`src/rtl/fetch_sequencer.sv`:
```
// Program-counter owner and instruction fetch front end: issues imem reads,
// buffers returns in a 2-entry FIFO and flushes wrong-path work on redirect.
module fetch_sequencer #(
    parameter logic [15:0] RESET_PC     = 16'h0000,
    parameter int unsigned PC_STEP      = 2,
    parameter int unsigned FLUSH_CYCLES = 2
) (
    input  logic        clk,
    input  logic        reset,
    input  logic        redirect,
    input  logic [15:0] pc_branch,
    output logic        imem_rd,
    output logic [15:0] imem_addr,
    input  logic [15:0] imem_data,
    output logic        out_valid,
    input  logic        out_ready,
    output logic [15:0] out_instr,
    output logic [15:0] out_pc,
    output logic        misalign,
    output logic [15:0] fetch_pc
);

    if (FLUSH_CYCLES < 1 || FLUSH_CYCLES > 7) begin : g_bad_flush_cycles
        $error("FLUSH_CYCLES must be in 1..7");
    end

    typedef enum logic [1:0] {StIdle, StRun, StFlush} state_e;

    state_e            state_q, state_d;
    logic [15:0]       fetch_pc_q, fetch_pc_d;
    logic [15:0]       tag_pc_q, tag_pc_d;
    logic [2:0]        flush_cnt_q, flush_cnt_d;
    logic [1:0]        count_q, count_d;
    logic              inflight_q, inflight_d;
    logic              misalign_q, misalign_d;
    logic [1:0][15:0]  buf_instr_q, buf_instr_d;
    logic [1:0][15:0]  buf_pc_q, buf_pc_d;

    logic              pop;
    logic              issue;
    logic              wr_idx;
    logic [2:0]        occupancy;

    always_comb begin
        pop       = (count_q != 2'd0) && out_ready;
        // Slots committed after this cycle: buffered + in flight - leaving.
        occupancy = {1'b0, count_q} + {2'b00, inflight_q} - {2'b00, pop};
        issue     = (state_q == StRun) && !redirect && !reset && (occupancy < 3'd2);
        wr_idx    = (count_q == 2'd2) || ((count_q == 2'd1) && !pop);
    end

    assign imem_rd   = issue;
    assign imem_addr = fetch_pc_q;
    assign fetch_pc  = fetch_pc_q;
    assign out_valid = (count_q != 2'd0);
    assign out_instr = buf_instr_q[0];
    assign out_pc    = buf_pc_q[0];
    assign misalign  = misalign_q;

    always_comb begin
        state_d     = state_q;
        fetch_pc_d  = fetch_pc_q;
        tag_pc_d    = tag_pc_q;
        flush_cnt_d = flush_cnt_q;
        count_d     = count_q;
        inflight_d  = issue;
        misalign_d  = redirect & pc_branch[0];
        buf_instr_d = buf_instr_q;
        buf_pc_d    = buf_pc_q;

        unique case (state_q)
            StIdle: state_d = StRun;
            StRun:  state_d = StRun;
            StFlush: begin
                flush_cnt_d = flush_cnt_q - 3'd1;
                if (flush_cnt_q == 3'd1) begin
                    state_d = StRun;
                end
            end
            default: state_d = StIdle;
        endcase

        if (issue) begin
            fetch_pc_d = fetch_pc_q + 16'(PC_STEP);
            tag_pc_d   = fetch_pc_q;
        end

        // Shift on pop first so a same-cycle push lands behind the new head.
        if (pop) begin
            buf_instr_d[0] = buf_instr_q[1];
            buf_pc_d[0]    = buf_pc_q[1];
        end
        if (inflight_q) begin
            buf_instr_d[wr_idx] = imem_data;
            buf_pc_d[wr_idx]    = tag_pc_q;
        end
        count_d = count_q - {1'b0, pop} + {1'b0, inflight_q};

        if (redirect) begin
            fetch_pc_d  = {pc_branch[15:1], 1'b0};
            count_d     = 2'd0;
            inflight_d  = 1'b0;
            state_d     = StFlush;
            flush_cnt_d = 3'(FLUSH_CYCLES);
        end
    end

    always_ff @(posedge clk) begin
        if (reset) begin
            state_q     <= StIdle;
            fetch_pc_q  <= RESET_PC;
            tag_pc_q    <= 16'h0000;
            flush_cnt_q <= 3'd0;
            count_q     <= 2'd0;
            inflight_q  <= 1'b0;
            misalign_q  <= 1'b0;
            buf_instr_q <= '0;
            buf_pc_q    <= '0;
        end else begin
            state_q     <= state_d;
            fetch_pc_q  <= fetch_pc_d;
            tag_pc_q    <= tag_pc_d;
            flush_cnt_q <= flush_cnt_d;
            count_q     <= count_d;
            inflight_q  <= inflight_d;
            misalign_q  <= misalign_d;
            buf_instr_q <= buf_instr_d;
            buf_pc_q    <= buf_pc_d;
        end
    end

endmodule
```
`config.mk`:
```
export PLATFORM = asap7
export DESIGN_NAME = fetch_sequencer
export DESIGN_NICKNAME = d
export VERILOG_FILES = /design/src/rtl/fetch_sequencer.sv
export SDC_FILE = /design/constraint.sdc
export NUM_CORES = 1
export LEC_CHECK = 0
export BUFFER_PORTS_ARGS = -buffer_cell BUFx2_ASAP7_75t_R
export CAP_MARGIN = 20
export CELL_PAD_IN_SITES_DETAIL_PLACEMENT = 0
export CELL_PAD_IN_SITES_GLOBAL_PLACEMENT = 2
export CORE_MARGIN = 0.75
export CORE_UTILIZATION = 39
export CORNER = BC
export DETAILED_ROUTE_END_ITERATION = 7
export GPL_TIMING_DRIVEN = 1
export MAX_ROUTING_LAYER = M5
export PLACE_DENSITY = 0.95
export SYNTH_ARGS = -nofsm -noshare
export SYNTH_HDL_FRONTEND = slang
export SYNTH_SLANG_ARGS = --single-unit
export TNS_END_PERCENT = 30
```
`constraint.sdc`:
```
# times in ps, capacitances in fF
create_clock -name clk -period 360 [get_ports clk]
set_clock_uncertainty 10 [all_clocks]
set_input_delay 72 -clock clk [delete_from_list [all_inputs] [get_ports clk]]
set_output_delay 72 -clock clk [all_outputs]
set_load 5 [all_outputs]
```
; ---- After elaboration in Yosys (flattened, before gate mapping)
; Index checks and enable logic that the tools add are counted.
[classes]
n_addsub = 6
n_lt_le_gt_ge = 3
eq_ne = 7
mux = 15
n_bitwise = 1
reduce_logical = 16
[op_table]
columns = operator, n
row1 = $mux W16, 7
row2 = $bwmux W32, 2
row3 = $add A16 B2 Y16 const B, 1
row4 = $demux W16 S1, 1
row5 = $mux W2, 4
row6 = $logic_and A1 B1 Y1, 6
row7 = $reduce_bool A2 Y1, 3
row8 = $eq A2 B1 Y1 const B, 2
row9 = $eq A2 B2 Y1 const B, 2
row10 = $pmux W2 S2, 1
row11 = $reduce_or A2 Y1, 2
row12 = $add A2 B1 Y3, 1
row13 = $eq A3 B1 Y1 const B, 1
row14 = $logic_not A1 Y1, 3
row15 = $lt A3 B2 Y1 const B, 1
row16 = $ne A3 B3 Y1 const B, 1
row17 = $sub A3 B1 Y3, 1
row18 = $sub A3 B1 Y3 const B, 1
row19 = $add A2 B1 Y2, 1
row20 = $logic_not A2 Y1, 1
row21 = $lt A1 B2 Y1 const B, 1
row22 = $ne A2 B2 Y1 const B, 1
row23 = $sub A2 B1 Y2, 1
row24 = $and A1 B1 Y1, 1
row25 = 2 further kinds, 2
[totals]
reg_bits = 105
in_bits = 36
output_inout_bits = 67
elab_cells = 62

; ---- Depth between registers and ports, before layout
; Gate-level depths: netlist of the first run.
[depth]
word_depth = 11
mapped_depth = 9

; ---- Worst setup path before layout of the first run
; No wires, ideal clock.
[synth_path]
path_kind = input port to output port
start = in out_ready
end = out imem_rd
arrival_time_ps = 190.0
required_ps = 278.0
setup_slack_ps = 88.0
path_stages = 7
path_buffers = 3
cell_sequence = BUFx4f OA21x2 AO221x1 BUFx6f NAND2x2 INVx3 BUFx3
[synth_via]
elab_chain_cells = 4
[synth_lines]
columns = element, line_no
row1 = start: declaration, 16  ; input logic out_ready,
row2 = $logic_and A1 B1 Y1, 45  ; pop = (count_q != 2'd0) && out_ready;
row3 = $sub A3 B1 Y3, 47  ; occupancy = {1'b0, count_q} + {2'b00, inflight_q} - {2'b00, pop};
row4 = $lt A3 B2 Y1, 48  ; issue = (state_q == StRun) && !redirect && !reset && (occupancy < 3'd2);
row5 = $logic_and A1 B1 Y1, 48
row6 = end: declaration, 12  ; output logic imem_rd,
; No other way between the ends.

; ---- Worst setup path in the final report of the first run
[layout_path]
start = reg count_q[1]
end = out imem_rd
[layout_via]
elab_chain_cells = 5
[layout_lines]
columns = element, line_no
row1 = start: declaration, 33  ; logic [1:0] count_q, count_d;
row2 = start signal: assignment, 124  ; count_q <= count_d;
row3 = branches (longest 2 deep; another with $add A2 B1 Y3), n/a
row4 = $sub A3 B1 Y3 (*), 47
row5 = $lt A3 B2 Y1 (*), 48
row6 = $logic_and A1 B1 Y1 (*), 48
; Every way passes the cells marked *.

==> impl_results.md, run 1 <==
* Final period util at slightly above 90%
* Clock slew at reported path FFs at 21 ps
* Sequential cell area fraction in the yosys report at between 40% and 50%
* Die Width at approximately 15 um
* Slew headroom at between 50% and 60%
* Global Route Usage Sum at 9.77%
* Hold buffers post-CTS at 0
* CP arrival at 249 ps
* Post-Syn Instances at approximately 600
* Worst Path Max Fanout at 21
* Ratio of cells with drive above 1 in the final layout at 46.8%
* Initial Util at 39.8%
* Synthesized flop and latch total at approximately 100
* YS warnings at 1
* Cts repair resizes at 0
* Nets at 666
* Category of the worst setup path launch point: register
* Synth top area share at 40.2%
* Dpl cells at about 720
* I/O Pins at 103
* Placer Congestion at a little under 0.6
* First-pass GRT wire length at 2.22 mm
* FP Rows at 50
* Clock Tree Root: BUFx4
* Vias/cell at 6.79
* P_leak at 0.0543 uW
* Critical path type: register to output port
* Largest net degree at the start of global routing at 81
* Detail Route Antenna Nets at 0
* Crit end category: output port
* Crit Reg-Reg Endpoint: out_instr[6]
* Endpoints failing hold at 0
* First DRT Iteration DRCs at ~120
* Cell taking the most area after synthesis: DFFHQNx1
* Synth unique cells at 32
* Final min period at around 330 ps
* Critical Path RT at about 280 ps
* Buffers on Ports at 100
* CTS tree: built
* Diode count at 0
* Area delta synth->final at 7.44%
* RR Startpoint: count_q[1]
* Final TNS setup at 0 ps
* Detailed Place HPWL at approximately 980 um
* Max_cap viols at 0
* WL final at approximately 1.4 mm
* Max IR drop VDD at ~0.0026 V
* CTS Buffer Depth at 2
* Finish-stage setup viols at 0
* CTS sink count at around 100
* Hold depth at 2
* Core region area at around 190 um2
* Fin cells at between 700 and 800
* Place WS at between 50 and 60 ps
* Worst Path Buf+Inv at 2
* Full die area at about 230 um2
* Die H at about 15 um
* Num CTS Buffers at 9
* Worst path top cell family by delay: compound AO/OA/AOI/OAI gates
* Htree depth at 3
* Vias in the first global route at roughly 4,600
* Grt total ovfl at 0
* Hold endpoint: misalign
* Reg2Reg Setup Slack at between 100 and 150 ps
* RSZ-0062 raised after global routing: false
* Hold WS at between 20 and 25 ps
* Crit path cell chain: AO21x1 -> AO221x1 -> NAND2x2 -> INVx3 -> BUFx2
* Hold WC Path Type: input port to register
* Actual slew at the worst max-slew pin at 149 ps
* Pwr Density at between 9000 and 10,000 nW/um2
* FMAX at 3.02 GHz
* Vias at around 5,000
* TritonRoute pass-1 iters at 4
* Routed length per instance at around 1.9 um
* Synth area leaders: DFFHQNx1 (40%), OA211x2 (12%), NAND2x1 (8.6%)
* Crit-path max cell delay at 59 ps
* Status: completed
* Worst-case reg-to-reg path depth at 6
* Netlist Area Pre-Place at between 70 and 80 um2
* Setup Fix Bufs, Post-CTS at 0
* Clk Latency, worst-skew pair at approximately 50 ps
* PnR worst setup slack at about 29 ps
* Residual DRC count at 0
* Mean Syn Cell Area at 0.123 um2
* HP Start: pc_branch[0]
* Slew Viols, Final at 0
* Crit-path slowest cell: DFFHQNx1
[worst max-delay path by stage]
| stage | from | endpoint | depth (start not counted) |
|---|---|---|---|
| 6_report | count_q[1] | imem_rd | 5 |
| 5_1_grt | count_q[1] | imem_rd | 5 |
| 4_1_cts | count_q[1] | imem_rd | 5 |
| 3_5_place_dp | out_ready | imem_rd | 6 |
| 3_3_place_gp | out_ready | imem_rd | 6 |
| 2_1_floorplan | out_ready | imem_rd | 7 |
[worst reg2reg max path, stage by stage, from the launching register on]
cell and delay, ps:
DFFHQNx1 59, NAND2x1 25, AND2x2 45, BUFx3 44, NAND2x1 17, OA211x2 28
OA21x2 18
[sequential cells by signal (all words and copies together) (netlist names)]
signal,flops
out_pc,16
misalign,1
inflight_q,1
fetch_pc,15
buf_instr_q,16
state_q,2
count_q,2
out_instr,16
buf_pc_q,15
tag_pc_q,15
flush_cnt_q,3
[power by group]
group          leakage [uW]  switching [uW]  internal (uW)
registers            0.0167            7.83            436
clock network       0.00109             136           90.9
logic                0.0365            54.7           40.1
[logic make-up after synthesis]
kind of cell           after synthesis  synth area share (%)
buffers and inverters              166                  14.0
AND/OR/NAND/NOR                    165                  20.0
AO/OA/AOI/OAI                      162                  24.7
flip-flops                         102                  40.2
XOR/XNOR                             5                  1.08
other                                1                0.0591
[cells in the final DEF (no fill, tap or decap), drive strengths merged]
| master | synthesis | layout |
|---|---|---|
| AOI21 | 3 | 3 |
| OA21 | 40 | 40 |
| TIELO | 1 | 2 |
| INV | 74 | 75 |
| OR2 | 3 | 3 |
| AND3 | 7 | 7 |
| OA211 | 74 | 74 |
| AND4 | 3 | 3 |
| DFFHQN | 102 | 102 |
| AND2 | 43 | 43 |
| OR5 | 3 | 3 |
| OAI21 | 7 | 7 |
| OA31 | 1 | 1 |
| AO32 | 5 | 5 |
| XNOR2 | 5 | 5 |
| AO221 | 5 | 5 |
| NOR2 | 9 | 9 |
| NAND2 | 74 | 74 |
| OR3 | 17 | 17 |
| AOI211 | 4 | 4 |
| BUF | 92 | 122 |
| NAND3 | 1 | 1 |
| AOI221 | 1 | 1 |
| AO21 | 22 | 22 |
| OR4 | 5 | 5 |
[metrics by stage]
stage | util [%] | power [uW] | instance area, um2
6_report | 42.8 | 766 | 79.6
5_1_grt | 42.8 | 785 | 79.6
4_1_cts | 42.8 | 770 | 79.6
3_5_place_dp | 42.0 | 556 | 78.1
3_3_place_gp | 42.0 | 556 | 78.1
2_1_floorplan | - | 538 | 74.1
[cell usage after synthesis]
cell type,instances
DFFHQNx1,102
BUFx2,80
OA211x2,74
INVx1,73
NAND2x1,73
AND2x2,43
OA21x2,40
AO21x1,20
OR3x1,17
NOR2x1,8
AND3x1,7
BUFx3,7
OAI21x1,7
AO221x1,5
AO32x1,5
OR4x1,5
XNOR2x2,5
AOI211x1,4
AND4x1,3
AOI21x1,3
BUFx6f,3
OR2x2,3
OR5x1,3
AO21x2,2
BUFx4f,2
AOI221x1,1
INVx3,1
NAND2x2,1
NAND3x1,1
NOR2x2,1
OA31x2,1
TIELOx1,1
[metal layers]
metal / wire [um] / global-route usage (%) / vias up
M1: - / - / 2006
M3: 648 / 13.8 / 244
M7: 0 / - / -
M2: 607 / 18.0 / 2653
M5: 67 / 3.13 / 0
M6: 0 / - / 0
M4: 93 / 1.91 / 74
[layout make-up]
class | instances | area (um2)
clock inverters | 1 | 0.0729
fillers | 946 | 106
inverters | 74 | 3.28
repair buffers | 109 | 8.19
tie cells | 2 | 0.0875
multi-input cells | 332 | 33.9
clock buffers | 13 | 1.37
well taps | 100 | 2.92
flip-flops and latches | 102 | 29.7
Note: power is estimated with default switching activity, not from simulation.
==> inputs of run 2 (changes only) <==
--- a/config.mk
+++ b/config.mk
@@ -16,6 +16,7 @@
 export GPL_TIMING_DRIVEN = 1
 export MAX_ROUTING_LAYER = M5
 export PLACE_DENSITY = 0.95
+export RECOVER_POWER = 100
 export SYNTH_ARGS = -nofsm -noshare
 export SYNTH_HDL_FRONTEND = slang
 export SYNTH_SLANG_ARGS = --single-unit
==> constraint.sdc (replaced) <==
# times in ps, capacitances in fF
create_clock -name clk -period 360 [get_ports clk]
set_clock_uncertainty 10 [all_clocks]
set_input_delay 36 -clock clk [delete_from_list [all_inputs] [get_ports clk]]
set_output_delay 36 -clock clk [all_outputs]
set_load 5 [all_outputs]
==> impl_results.md, run 2 (synthesis gave the netlist of run 1 again) <==
* Placer Congestion at 0.596 (+1.7%)
* Crit end category: output port
* Fin util at 44.0% (+1.1 points)
* Actual slew at the worst max-slew pin at 154 ps (+5.13 ps)
* Vias at 5,106 (+2.6%)
* Die H at 15.3 um (unchanged)
* FMAX at 3.12 GHz (+3.5%)
* Nets at 691 (+3.8%)
* Critical path type: register to output port
* Dpl cells at 715 (-0.56%)
* Largest net degree at the start of global routing at 78 (-3.7%)
* Clock Tree Root: BUFx4
* Commonest non-fill, non-tap cells in the layout: BUFx2 (131), DFFHQNx1 (102), OA211x2 (74)
* Max IR drop VDD at 0.00363 V (+42%)
* Htree depth at 3 (unchanged)
* RSZ-0062 raised after global routing: false
* Cts repair resizes at 0 (unchanged)
* Crit-path max cell delay at 59 ps (about the same)
* Reg2Reg Setup Slack at 44 ps (-69 ps)
* Detailed Place HPWL at 1.01 mm (+2.7%)
* Slew headroom at 51.9% (-1.6 points)
* Crit Reg-Reg Endpoint: buf_pc_q[21]
* Slew Viols, Final at 0 (unchanged)
* Hold WC Path Type: input port to register
* Clock slew at reported path FFs at 22 ps (about the same)
* Core region area at 186 um2 (unchanged)
* Final TNS setup at 0 ps (unchanged)
* CTS tree: built
* Final period util at 88.9% (-3.1 points)
* Diode count at 0 (unchanged)
* Critical Path RT at 314 ps (+36 ps)
* Worst-case reg-to-reg path depth at 5 (-1)
* Final min period at 320 ps (-11.3 ps)
* Endpoints failing hold at 0 (unchanged)
* Vias/cell at 6.74 (-0.79%)
* Crit-path slowest cell: DFFHQNx1
* Buffers on Ports at 100 (unchanged)
* Worst Path Max Fanout at 21 (unchanged)
* Pwr Density at 10,000 nW/um2 (+4.1%)
* CP arrival at 274 ps (+25 ps)
* Area delta synth->final at 10.3%
* Die Width at 15.3 um (unchanged)
* Vias in the first global route at 4,879 (+5.5%)
* I/O Pins at 103 (unchanged)
* Initial Util at 39.8% (unchanged)
* Most common cell after layout, fill and taps aside: BUFx2
* Crit path cell chain: AO21x1 -> AO221x1 -> NAND2x2 -> INVx3 -> BUFx2
* Ratio of cells with drive above 1 in the final layout at 48.5% (+1.7 points)
* Max_cap viols at 0 (unchanged)
* CTS Buffer Depth at 2 (unchanged)
* Finish-stage setup viols at 0 (unchanged)
* Category of the worst setup path launch point: register
* Grt total ovfl at 0 (unchanged)
* Detail Route Antenna Nets at 0 (unchanged)
* Crit path capture: imem_rd
* Full die area at 233 um2 (unchanged)
* Hold WS at 3.03 ps (-19.0 ps)
* FP Rows at 50 (unchanged)
* P_leak at 0.0553 uW (+1.8%)
* CTS sink count at 102 (unchanged)
* First DRT Iteration DRCs at 169 (+40%)
* Total Power at 819 uW (+6.9%)
* Routed length per instance at 1.91 um (-1.0%)
* Residual DRC count at 0 (unchanged)
* Fin cells at 758 (+3.4%)
* First-pass GRT wire length at 2.30 mm (+3.7%)
* Num CTS Buffers at 9 (unchanged)
* RR Startpoint: count_q[0]
* WL final at 1.45 mm (+2.3%)
* Setup crit start: count_q[1]
* Status: completed
* Global Route Usage Sum at 10.1% (+0.28 points)
* Clk Latency, worst-skew pair at 49 ps (about the same)
* TritonRoute pass-1 iters at 4 (unchanged)
## run 2: through the flow
stage	setup slack, ps	instance area [um2]
final	39.9	81.7
after global routing	27.8	81.7
after CTS	38.7	81.9
after detailed placement	90.0	77.8
after global placement	96.0	77.8
after floorplan	149	74.1
## run 2: final cells by class
class | count | area (um2)
fillers | 950 | 104
multi-input cells | 332 | 33.9
flip-flops and latches | 102 | 29.7
repair buffers | 134 | 9.87
inverters | 74 | 3.27
well taps | 100 | 2.92
clock buffers | 13 | 1.82
clock inverters | 1 | 0.102
tie cells | 2 | 0.0875
## run 2: critical path, delay by kind of cell, from the launching register on
| kind | cells | cell delay (ps) |
|---|---|---|
| buf+inv | 2 | 56 |
| simple gates | 1 | 38 |
| flops | 1 | 59 |
| compound gates | 2 | 67 |
## run 2: timing repair
item                                   in CTS  in global routing
hold buffers                               29                  0
endpoints found under the hold margin      29                  0
setup buffers                               0                  0
## run 2: layer usage
| layer | global-route usage, % | wire, um |
|---|---|---|
| M7 | - | 0 |
| M6 | - | 0 |
| M5 | 2.12 | 54 |
| M4 | 2.74 | 112 |
| M3 | 15.4 | 713 |
| M2 | 17.3 | 569 |
## run 2: power breakdown
| group | switching [uW] | internal, uW | total, uW |
|---|---|---|---|
| Combinational | 56.6 | 45.2 | 102 |
| Sequential | 7.87 | 436 | 444 |
| Clock | 142 | 131 | 273 |
## run 2: worst min-delay path by stage
| stage | start | to | slack, ps | depth (start not counted) |
|---|---|---|---|---|
| floorplan | pc_branch[0] | misalign | 26 | 1 |
| global placement | out_pc[0] | out_pc[0] | 32 | 2 |
| detailed placement | tag_pc_q[1] | tag_pc_q[1] | 32 | 1 |
| CTS | pc_branch[13] | fetch_pc[13] | 0.6 | 3 |
| global route | pc_branch[9] | fetch_pc[9] | 0.1 | 3 |
| finish | pc_branch[13] | fetch_pc[13] | 3 | 3 |
==> inputs of run 3 (changes only) <==
--- a/config.mk
+++ b/config.mk
@@ -9,6 +9,7 @@
 export CAP_MARGIN = 20
 export CELL_PAD_IN_SITES_DETAIL_PLACEMENT = 0
 export CELL_PAD_IN_SITES_GLOBAL_PLACEMENT = 2
+export CORE_ASPECT_RATIO = 0.75
 export CORE_MARGIN = 0.75
 export CORE_UTILIZATION = 39
 export CORNER = BC
==> impl_results.md, run 3 (synthesis gave the netlist of run 1 again) <==
* Status: completed
* Clk Latency, worst-skew pair at 51 ps (+2 ps)
* RSZ-0062 raised after global routing: false
* Critical Path RT at 392 ps (+78 ps)
* Worst-case reg-to-reg path depth at 5 (unchanged)
* CTS Buffer Depth at 2 (unchanged)
* Actual slew at the worst max-slew pin at 185 ps (+30.9 ps)
* Clock Tree Root: BUFx4
* First DRT Iteration DRCs at 188 (+11%)
* Setup crit start: count_q[0]
* Placed Area at 77.3 um2 (-0.64%)
* FP Rows at 43 (-14%)
* Final TNS setup at 0 ps (unchanged)
* Vias at 5,200 (+1.8%)
* Final min period at 324 ps (+3.57 ps)
* Initial Util at 40.2% (+0.34 points)
* Number of fillers in the final layout at 929 (-2.2%)
* P_leak at 0.0551 uW (-0.40%)
* M3 routed wirelength at 641 um (-10%)
* Worst Path Max Fanout at 38 (+81%)
* WL final at 1.47 mm (+1.6%)
* Global Route Usage Sum at 10.1% (+0.062 points)
* Detailed Place HPWL at 999 um (-0.63%)
* CTS tree: built
* Fin util at 44.2% (+0.26 points)
* First-pass GRT wire length at 2.36 mm (+2.8%)
* CTS sink count at 102 (unchanged)
* Most common cell after layout, fill and taps aside: BUFx2
* Slew headroom at 42.2% (-9.7 points)
* Routed length per instance at 1.97 um (+2.8%)
* Htree depth at 3 (unchanged)
* Nets at 694 (+0.43%)
* Core region area at 184 um2 (-0.85%)
* Residual DRC count at 0 (unchanged)
* Grt total ovfl at 0 (unchanged)
* HP Start: pc_branch[9]
* Die Width at 17.4 um (+14%)
* Crit end category: register
* Hold WC Path Type: input port to register
* I/O Pins at 103 (unchanged)
* Clock slew at reported path FFs at 24 ps (+2 ps)
* Num CTS Buffers at 9 (unchanged)
* Total Power at 804 uW (-1.9%)
* Full die area at 234 um2 (+0.19%)
* Vias in the first global route at 4,881 (+0.041%)
* Die H at 13.4 um (-12%)
* Ratio of cells with drive above 1 in the final layout at 48.9% (+0.39 points)
* TritonRoute pass-1 iters at 3 (-1)
* Endpoints failing hold at 0 (unchanged)
* Buffers on Ports at 100 (unchanged)
* Finish-stage setup viols at 0 (unchanged)
* RR Startpoint: count_q[0]
* CP arrival at 356 ps (+82 ps)
* FMAX at 3.09 GHz (-1.1%)
* Category of the worst setup path launch point: register
* Area delta synth->final at 10.0%
* Cts repair resizes at 0 (unchanged)
* Critical path type: register to register
* Max IR drop VDD at 0.00360 V (-0.97%)
* Placer Congestion at 0.605 (+1.4%)
* Hold depth at 3 (unchanged)
* Layout Cell Area excl Fill at 81.5 um2 (-0.25%)
* Diode count at 0 (unchanged)
* Detail Route Antenna Nets at 0 (unchanged)
* Commonest non-fill, non-tap cells in the layout: BUFx2 (137), DFFHQNx1 (102), OA211x2 (74)
* Final period util at 89.9% (+0.99 points)
* Max_cap viols at 0 (unchanged)
* M4 Wirelength at 117 um (+4.5%)
* Largest net degree at the start of global routing at 53 (-32%)
* Slew Viols, Final at 0 (unchanged)
* DRT M2 WL at 674 um (+18%)
* Vias/cell at 6.94 (+3.1%)
* Pwr Density at 9860 nW/um2 (-1.7%)
-- run 3: changes by cell type in the layout (fill, tap and decap cells not counted) --
cell,delta
BUFx2,+6
BUFx24,-1
BUFx3,-1
BUFx4f,-1
BUFx6f,-1
CKINVDCx5p33,+1
INVx6,+2
-- run 3: metal layers --
metal / vias to the layer above / track usage, % / part of all wire [%]
M1: 2064 / - / -
M3: 277 / 13.9 / 44
M4: 57 / 2.82 / 7.9
M6: 0 / - / 0
M7: - / - / 0
M5: 0 / 1.89 / 2.6
M2: 2802 / 19.5 / 46
-- run 3: worst max-delay path, stage by stage (launching register included) --
cell and delay (ps):
DFFHQNx1 57, NOR2x1 23, NAND2x1 19, AO21x1 77, BUFx2 69, OA211x2 36
-- run 3: final timing paths --
kind / to / slack (ps)
setup / recovery: buf_pc_q[30] / 36
hold / removal: fetch_pc[9] / 2
setup reg to reg: buf_pc_q[30] / 36
hold reg to reg: out_pc[0] / 34
-- run 3: cell type report --
| cell class | count | area [um2] | area share [%] |
|---|---|---|---|
| multi-input combinational | 332 | 33.9 | 41.6 |
| sequential | 102 | 29.7 | 36.5 |
| timing repair buffer | 137 | 10.0 | 12.3 |
| inverter | 74 | 3.27 | 4.01 |
| tap | 86 | 2.51 | 3.08 |
| clock buffer | 12 | 1.34 | 1.65 |
| clock inverter | 4 | 0.656 | 0.805 |
| tie | 2 | 0.0875 | 0.107 |
-- run 3: what timing repair did --
item / CTS / global route
endpoints found under the hold margin: 31 / 2
hold buffers: 31 / 2
setup buffers: 0 / 0
-- run 3: stage by stage --
stage,hold WS (ps),setup slack (ps),instances
floorplan,26.0,149,602
global placement,32.1,94.5,700
detailed placement,32.1,88.8,700
CTS,0.347,36.8,747
global route,0.0427,24.0,749
finish,2.42,36.4,749
-- run 3: where the power goes --
group	switching (uW)	internal, uW	total, uW
clock	157	99.6	257
combinational	56.8	45.8	103
sequential	7.88	436	444
